**src/rtl/pipe_stage_reg.sv**
```systemverilog
// Inter-stage pipeline register with valid/ready handshake, flush-to-bubble and a
// saturating bubble counter. Define PIPE_SKID_EN to add a one-entry skid buffer.
module pipe_stage_reg #(
  parameter int INSTR_W = 32,
  parameter int PC_W = 32,
  parameter int PAY_W = 32,
  parameter logic [PC_W-1:0] RESET_PC = 32'h0000_3000,
  parameter int CNT_W = 16
) (
  input  logic               clk,
  input  logic               reset,
  input  logic               flush,
  input  logic               in_valid,
  output logic               in_ready,
  input  logic [INSTR_W-1:0] in_instr,
  input  logic [PC_W-1:0]    in_pc,
  input  logic [PAY_W-1:0]   in_pay,
  output logic               out_valid,
  input  logic               out_ready,
  output logic [INSTR_W-1:0] out_instr,
  output logic [PC_W-1:0]    out_pc,
  output logic [PAY_W-1:0]   out_pay,
  output logic [CNT_W-1:0]   bubble_cnt
);

  logic               main_valid;
  logic [INSTR_W-1:0] main_instr;
  logic [PC_W-1:0]    main_pc;
  logic [PAY_W-1:0]   main_pay;

  logic               take;
  logic               drain;
  logic [INSTR_W-1:0] next_instr;
  logic [PC_W-1:0]    next_pc;
  logic [PAY_W-1:0]   next_pay;

`ifdef PIPE_SKID_EN
  logic               skid_full;
  logic [INSTR_W-1:0] skid_instr;
  logic [PC_W-1:0]    skid_pc;
  logic [PAY_W-1:0]   skid_pay;
  logic               accept;
  logic               main_free;
  logic               from_skid;
  logic               to_skid;

  // in_ready comes straight from a flop, breaking the combinational ready chain
  assign in_ready = ~skid_full;

  always_comb begin
    accept     = in_valid & ~skid_full;
    main_free  = ~main_valid | out_ready;
    from_skid  = skid_full & out_ready;
    to_skid    = accept & ~main_free;
    take       = from_skid | (accept & main_free);
    drain      = main_valid & out_ready & ~take;
    next_instr = in_instr;
    next_pc    = in_pc;
    next_pay   = in_pay;
    if (from_skid) begin
      next_instr = skid_instr;
      next_pc    = skid_pc;
      next_pay   = skid_pay;
    end
  end

  // Skid holds the younger word only while the main register is stalled
  always_ff @(posedge clk) begin
    if (reset || flush) begin
      skid_full  <= 1'b0;
      skid_instr <= '0;
      skid_pc    <= RESET_PC;
      skid_pay   <= '0;
    end else if (to_skid) begin
      skid_full  <= 1'b1;
      skid_instr <= in_instr;
      skid_pc    <= in_pc;
      skid_pay   <= in_pay;
    end else if (from_skid) begin
      skid_full  <= 1'b0;
    end
  end
`else
  assign in_ready = out_ready | ~main_valid;

  always_comb begin
    take       = in_valid & in_ready;
    drain      = main_valid & out_ready & ~take;
    next_instr = in_instr;
    next_pc    = in_pc;
    next_pay   = in_pay;
  end
`endif

  // Priority: reset > flush > load > drain > hold
  always_ff @(posedge clk) begin
    if (reset || flush) begin
      main_valid <= 1'b0;
      main_instr <= '0;
      main_pc    <= RESET_PC;
      main_pay   <= '0;
    end else if (take) begin
      main_valid <= 1'b1;
      main_instr <= next_instr;
      main_pc    <= next_pc;
      main_pay   <= next_pay;
    end else if (drain) begin
      main_valid <= 1'b0;
      main_instr <= '0;
      main_pay   <= '0;
    end
  end

  always_ff @(posedge clk) begin
    if (reset) begin
      bubble_cnt <= '0;
    end else if (!main_valid && (bubble_cnt != '1)) begin
      bubble_cnt <= bubble_cnt + CNT_W'(1);
    end
  end

  assign out_valid = main_valid;
  assign out_instr = main_instr;
  assign out_pc    = main_pc;
  assign out_pay   = main_pay;

endmodule

```
**config.mk**
```make
export PLATFORM = ihp-sg13g2
export DESIGN_NAME = pipe_stage_reg
export DESIGN_NICKNAME = d
export VERILOG_FILES = /design/src/rtl/pipe_stage_reg.sv
export SDC_FILE = /design/constraint.sdc
export NUM_CORES = 1
export LEC_CHECK = 0
export BUFFER_PORTS_ARGS = -buffer_cell sg13g2_buf_2
export CAP_MARGIN = 20
export CORE_MARGIN = 20
export CORE_UTILIZATION = 44
export DETAILED_ROUTE_END_ITERATION = 16
export PLACE_DENSITY = 0.77
export SYNTH_ARGS = -nofsm -noshare
export SYNTH_HDL_FRONTEND = slang
export SYNTH_SLANG_ARGS = --single-unit
export TNS_END_PERCENT = 50
```
**constraint.sdc**
```tcl
create_clock -name clk -period 1.6 [get_ports clk]
set_input_delay 0.24 -clock clk [delete_from_list [all_inputs] [get_ports clk]]
set_output_delay 0.24 -clock clk [all_outputs]
set_load 0.005 [all_outputs]
```
After elaboration in Yosys (flattened, before gate mapping). Index checks and enable logic that the tools add are counted.

Output and inout port bits: 114. Word-level logic and storage cells: 22. Bits of input ports: 101. Flip-flop bits (word level): 113.

Equal/unequal tests: 1. Mux-type cells: 5. Reductions and logical operators: 4. Bitwise operators: 6. $add $sub $neg: 1.

Operators by type and width (count): $mux 32 (3); $add 16x1->16 const B (1); $ne 16x16->1 const B (1); $and 1x1->1 (3); $mux 1 (2); $not 1->1 (2); $reduce_bool 2->1 (1); $logic_and 1x1->1 (1); $logic_not 1->1 (1); $logic_or 1x1->1 (1); $or 1x1->1 (1).

Depth between registers and ports, before layout. Gate-level depths: netlist of run 1.

Word-level depth: 7. Mapped depth: 7. Gate-level depth less buffers: 4.

Worst setup path before layout of run 1. Ideal clock, no wire load.

Path type: reg-to-reg. Start point: register bubble_cnt[3]. End point: register bubble_cnt[12]. Path slack: 518 ps. Required time: 1478 ps. Arrival time: 960 ps. Clock period less this slack: 1082 ps. Cell stages (with the launch flop): 6. Buffers on the path: 1. Path through: dfrbpq_1 > nand4_1 > or3_1 > buf_4 > nor4_1 > mux2_1.

Longest elaborated chain between the ends: 2. Elaborated cells on any way between the ends: 3.

RTL lines: from (decl) (RTL line 23) `output logic [CNT_W-1:0] bubble_cnt`; from (signal assigned) (RTL line 118) `bubble_cnt <= bubble_cnt + CNT_W'(1);`; branches (longest 2 deep; another with $add 16x1->16).

Parallel ways; which one is timed is not known. A chain may end at the register's enable or synchronous reset.

Worst setup path in the final report of run 1.
Start point: register bubble_cnt[5]. End point: register bubble_cnt[10].

Same word-level chain as after synthesis.

==> results by group, run 1 <==
Synthesis
  • Synth cell count leaders: dfrbpq_1 (113), nor2_1 (76), nand2_1 (69)
  • Largest family of logic cells by synthesized area: simple AND/OR/NAND/NOR gates
  • Syn Area/Cell: 18.7 um^2
  • Synth Instances: 459
  • Sequential share of the synthesized area: 0.646
  • XOR/XNOR Fraction of Synth Area: 0
  • Simple-gate portion of the synthesized area: 0.166
  • Predominant post-synthesis flop cell: dfrbpq_1
  • Synth unique cells: 27
  • Compound-gate portion of the synthesized area: 0.136
  • Largest cells by area after synthesis: dfrbpq_1 (65%), a22oi_1 (8.1%), nor2_1 (6.4%), nand2_1 (5.8%), a21oi_1 (4.8%)
  • Yosys warns: 1
  • Synthesized cell area: 8570 um^2
  • Yosys top cell area share: 0.646
  • Yosys top cell by area: dfrbpq_1
  • Mux cell area share after synthesis: 0.0106
  • Register bit total from synthesis: 113
  • Count leader, synth: dfrbpq_1

Min path
  • Worst hold path type: primary input to flip-flop
  • Hold depth: 3

Worst setup path
  • CP max FO: 8
  • Crit end category: flip-flop
  • Slowest CP cell: or3_1
  • Max incr delay on CP: 0.27 ns
  • Worst Path Class, Setup: flip-flop to flip-flop
  • Crit path depth: 4
  • Worst path arrival time: 1.47 ns
  • Worst path bufs/invs: 0
  • Reg2reg setup slack: 0.37 ns
  • CP top delay family: simple AND/OR/NAND/NOR gates
  • CP Cell Sequence: nand4_1 -> or3_1 -> nor4_1 -> mux2_1
  • Cells on worst reg2reg path: 4
  • Critical path startpoint category: flip-flop
  • Critical path required time: 1.83 ns

Finish
  • Design area: 13,100 um^2
  • Final net count: 959
  • Ant. Diodes: 0
  • Layout cell share with drive strength beyond 1: 0.313
  • Cell Count, Final, Fillers Out: 871
  • Sequential cell area: 5540 um^2
  • Fillers: 892
  • Multi-input combinational cell area: 2680 um^2
  • Layout overhead on the synthesized area: 52.4%

Global route
  • Largest net degree at the start of global routing: 17
  • Antenna violations before repair: 0
  • Vias in the first global route: 4,719
  • First-pass GRT wire length: 32,900 um
  • Remaining global-route overflow: 0
  • Global Route Usage Sum: 0.0921

STA
  • # setup viols final: 0
  • Worst rel slew slack: 0.891
  • Clk_skew: 0.00613 ns
  • Fin crit share: 0.770
  • Final Hold Fails: 0
  • Maximum operating frequency: 811 MHz
  • Slew @ Worst Pin: 0.274 ns
  • Hold slack: 0.0500 ns
  • RSZ-0062 raised after global routing: no
  • Fin. max-slew vios: 0
  • Max-fanout violation count: 1
  • Period minus WS final: 1.23 ns
  • TNS Setup: 0 ns

Routing
  • First DRT Iteration DRCs: 251
  • Routed Antenna Nets: 0
  • DR vias/cell: 5.16
  • Drt drc: 0
  • Total wire length: 22,300 um
  • Routed via count: 4,496
  • Iteration count of the initial detailed-routing pass: 4
  • Average wire per standard cell: 25.6 um

Placement
  • Dpl cell area: 11,500 um^2
  • RD Place Congestion: 0.609
  • Placed cells: 807
  • Detail Placement HPWL: 17,800 um
  • # port buffers: 214

CTS
  • Number of CTS-inserted buffers: 49
  • CTS tree: done
  • Setup repair bufs after CTS: 0
  • Clock root buffer: buf_8
  • Htree depth: 5
  • Post-CTS Hold Fix Bufs: 0
  • Clock Tree Buf Depth: 3
  • Post-cts resize count: 0
  • Clk pin slew, worst setup/hold paths: 0.02 ns
  • CTS sink count: 113
  • Worst skew pair latency: 0.36 ns

Run
  • Max cap viols: 0

Power and ir drop
  • Maximum vdd ir drop: 8.55 mV
  • Pwr Total: 8.48 mW
  • PwrDens: 650 nW/um^2
  • Leak pwr: 466 nW

Status
  • Violated checks: max-fanout violations
  • Status: finished, violations left

Floorplanning
  • Core Box Area: 18,900 um^2
  • Die area: 32,200 um^2
  • Tapcell Cnt: 0
  • # rows: 36
  • Boundary Pins: 215
  • Height of the die: 180 um
  • Initial Util: 0.452
  • Die width: 180 um
## cell families (layout without fill, tap and decap cells)
| family | after synthesis | in the layout |
|---|---|---|
| AOI/OAI and AO/OA | 115 | 115 |
| buffers and inverters | 44 | 344 |
| DFF | 113 | 113 |
| muxes | 5 | 5 |
| other | 1 | 113 |
| and+or+nand+nor | 181 | 181 |
## sequential cells by signal, indices dropped and copies added, names as in the netlist
name / flops
out_pc: 32
out_instr: 32
bubble_cnt: 16
out_valid: 1
out_pay: 32
## placed cells by master, fill, tap and decap left out
master / netlist / routed
nor4_1: 2 / 2
mux2_1: 5 / 5
buf_16: 0 / 16
or3_2: 1 / 1
buf_8: 1 / 34
or2_1: 1 / 1
buf_2: 6 / 219
nor2_1: 76 / 76
tiehi: 1 / 113
or3_1: 1 / 1
nand3_1: 5 / 5
buf_1: 28 / 52
a22oi_1: 64 / 64
nand2b_1: 2 / 2
dfrbpq_1: 113 / 113
o21ai_1: 4 / 4
a221oi_1: 1 / 1
inv_1: 8 / 23
a21oi_1: 45 / 45
nor2b_1: 6 / 6
nor3_1: 8 / 8
nand4_1: 3 / 3
and2_1: 3 / 3
and4_1: 2 / 2
nor3_2: 2 / 2
a21oi_2: 1 / 1
nand2_1: 69 / 69
## report_power, final
part | internal [mW] | switching, mW | total [mW]
sequential | 3.92 | 0.0324 | 3.96
combinational | 0.177 | 0.221 | 0.398
clock | 2.98 | 1.15 | 4.13
total | 7.08 | 1.40 | 8.48
## cell type report
type	instances	share of cell area
clock buffers	49	0.115
clock inverters	15	0.00625
inverters	8	0.00334
multi-input cells	301	0.206
flip-flops and latches	113	0.424
tie cells	113	0.0628
repair buffers	272	0.183
## per-stage QoR
step	utilization	setup slack, ns
detailed placement	0.606	0.353
CTS	0.689	0.365
finish	0.689	0.368
global route	0.689	0.256
global placement	0.606	0.417
floorplan	-	0.518
## worst paths after layout
check / endpoint / start
worst max-delay path: bubble_cnt[10] / bubble_cnt[5]
worst max register to register: bubble_cnt[10] / bubble_cnt[5]
worst min register to register: out_pc[20] / out_pc[20]
worst min-delay path: out_pc[15] / in_pc[15]
## tightest hold or removal path, cell delays in order
cell and delay [ns]:
buf_2 0.06, nand2_1 0.03, a21oi_1 0.05
## layer usage
| metal | track usage | wire [um] |
|---|---|---|
| Metal2 | 0.233 | 12400 |
| Metal3 | 0.145 | 9480 |
| Metal4 | 0 | 410 |
| Metal5 | 0 | 0 |
Power figures use the tool's default switching activity.
==> inputs of run 2 (changes only) <==
--- a/config.mk
+++ b/config.mk
@@ -10,7 +10,7 @@
 export CORE_MARGIN = 20
 export CORE_UTILIZATION = 44
 export DETAILED_ROUTE_END_ITERATION = 16
-export PLACE_DENSITY = 0.77
+export PLACE_DENSITY = 0.8
 export SYNTH_ARGS = -nofsm -noshare
 export SYNTH_HDL_FRONTEND = slang
 export SYNTH_SLANG_ARGS = --single-unit
==> constraint.sdc (replaced) <==
create_clock -name clk -period 1.1 [get_ports clk]
set_input_delay 0.165 -clock clk [delete_from_list [all_inputs] [get_ports clk]]
set_output_delay 0.165 -clock clk [all_outputs]
set_load 0.005 [all_outputs]
==> run 2 against run 1 <==
The flow still finishes with violations (max-fanout violations). Highest routed layer unchanged. Global-route usage grew 1.6 points. Sequential power grew 45%. Sequential cell count is the same. Largest power group unchanged. Largest cell class unchanged. Sequential share of layout area shrank 4.8 points.
==> results by group, run 2 (same netlist as run 1, synthesis figures left out) <==
Status
  • Status: finished, violations left
  • Violated checks: max-fanout violations

Power and ir drop
  • Pwr Total: 12.6 mW
  • P_int: 10.5 mW
  • Leak pwr: 410 nW
  • Seq pwr share: 0.456
  • Sw Ratio: 0.168
  • Psw: 2.12 mW
  • Maximum vdd ir drop: 32.0 mV
  • Logic pwr share: 0.066
  • Clock share of power: 0.478
  • PwrDens: 857 nW/um^2

Global route
  • Vias in the first global route: 5,173
  • Remaining global-route overflow: 0
  • Antenna violations before repair: 0
  • Global Route Usage Sum: 0.108
  • Largest net degree at the start of global routing: 17
  • First-pass GRT wire length: 38,100 um

Routing
  • Drt drc: 0
  • Routed via count: 5,220
  • DR vias/cell: 5.37
  • Routed Antenna Nets: 0
  • Average wire per standard cell: 27.3 um
  • Total wire length: 26,500 um
  • First DRT Iteration DRCs: 377
  • Iteration count of the initial detailed-routing pass: 4

Worst setup path
  • CP top delay family: simple AND/OR/NAND/NOR gates
  • Worst Path Class, Setup: flip-flop to flip-flop
  • Slowest CP cell: or3_1
  • CP max FO: 5
  • CP Cell Sequence: nand4_1 -> or3_1 -> buf_1 -> nor4_2 -> mux2_1
  • Max incr delay on CP: 0.21 ns
  • Crit end category: flip-flop
  • Critical path startpoint category: flip-flop
  • Worst path arrival time: 1.33 ns
  • Worst path bufs/invs: 1
  • Critical path required time: 1.34 ns

STA
  • Fin. max-slew vios: 0
  • RSZ-0062 raised after global routing: yes
  • Fin crit share: 0.985
  • Clk_skew: 0.00969 ns
  • Max-fanout violation count: 1
  • Final Hold Fails: 0
  • Worst rel slew slack: 0.930
  • Maximum operating frequency: 923 MHz
  • Period minus WS final: 1.08 ns
  • Slew @ Worst Pin: 0.176 ns
  • # setup viols final: 0

Placement
  • Detail Placement HPWL: 18,100 um
  • # port buffers: 214
  • RD Place Congestion: 0.607

Finish
  • Layout overhead on the synthesized area: 71.9%
  • Final core utilization: 0.777
  • Final net count: 1,060
  • Ant. Diodes: 0
  • Commonest non-fill, non-tap cell in the layout: buf_2
  • Layout cell share with drive strength beyond 1: 0.322
  • Fillers: 721
  • Most frequent cells in the layout: buf_2 (233), tiehi (113), dfrbpq_1 (112)

Floorplanning
  • Boundary Pins: 215
  • Die area: 32,200 um^2
  • Height of the die: 180 um
  • # rows: 36
  • Tapcell Cnt: 0
  • Die width: 180 um
  • Initial Util: 0.452
  • Core Box Area: 18,900 um^2

CTS
  • Htree depth: 5
  • Number of CTS-inserted buffers: 49
  • Worst skew pair latency: 0.36 ns
  • CTS tree: done
  • Clock Tree Buf Depth: 3
  • CTS sink count: 113
  • Clock root buffer: buf_8
  • Clk pin slew, worst setup/hold paths: 0.03 ns

Run
  • Max cap viols: 0

Min path
  • Worst hold path type: primary input to flip-flop
==> run 2: changes by cell type in the layout (fill, tap and decap cells not counted), moves of 2 or more <==
cell / before / now
nor3_1: 8 / 4
nor3_2: 2 / 6
buf_4: 0 / 5
nor2_1: 76 / 74
buf_8: 34 / 42
nor2_2: 0 / 2
buf_2: 219 / 233
dlygate4sd3_1: 0 / 74
==> run 2: routing by layer <==
layer   vias up  wire (um)  global-route usage
Metal5        -          0                   0
Metal4        0       1470             0.00497
Metal3      221       9760               0.143
Metal2     2411      15300               0.303
Metal1     2588          -                   -
==> run 2: what timing repair did <==
item,in CTS,in global routing
setup endpoints to repair,29,77
setup buffers,2,5
hold endpoints to repair,71,4
gates cloned,0,0
hold buffers,71,3
resized for setup,8,25
pin swaps,1,6
==> run 2: worst reg2reg max path, delay by kind of cell, from the launching register on <==
family,cells,stage delay [ns]
and+or+nand+nor,3,0.51
muxes,1,0.19
DFF,1,0.18
buffers and inverters,1,0.10
==> run 2: final timing paths <==
check,end,startpoint,depth (start not counted),slack (ns)
worst max register to register,bubble_cnt[12],bubble_cnt[6],5,0.02
worst min-delay path,out_pay[5],in_pay[5],3,0.02
worst max-delay path,bubble_cnt[12],bubble_cnt[6],5,0.02
worst min register to register,out_pc[14],out_pc[14],2,0.30
==> run 2: area by class of cell <==
cell class,instances,area [um^2],share of cell area
flip-flops and latches,113,5540,0.376
repair buffers,373,3980,0.271
multi-input cells,301,2750,0.187
clock buffers,49,1500,0.102
tie cells,113,820,0.0557
clock inverters,15,81.6,0.00555
inverters,8,43.5,0.00296
==> run 2: power by group through the flow <==
stage | clock, mW | combinational [mW] | sequential [mW]
floorplan | 0 | 0.255 | 5.78
global placement | 0 | 0.581 | 5.79
finish | 6.03 | 0.833 | 5.75
detailed placement | 0 | 0.600 | 5.79
CTS | 6.05 | 0.776 | 5.75
global route | 6.33 | 0.903 | 5.76
==> run 2: per-stage QoR <==
stage	setup TNS [ns]	hold slack, ns	instance area [um^2]	worst slack, ns	instances
2_1_floorplan	0	0.268	9380	0.0180	571
3_3_place_gp	0	0.284	11700	0.0624	826
3_5_place_dp	-0.158	0.292	11700	-0.0357	827
4_1_cts	0	0.00132	14500	0.00120	964
5_1_grt	-0.125	0.000420	14700	-0.0604	972
6_report	0	0.0153	14700	0.0162	972
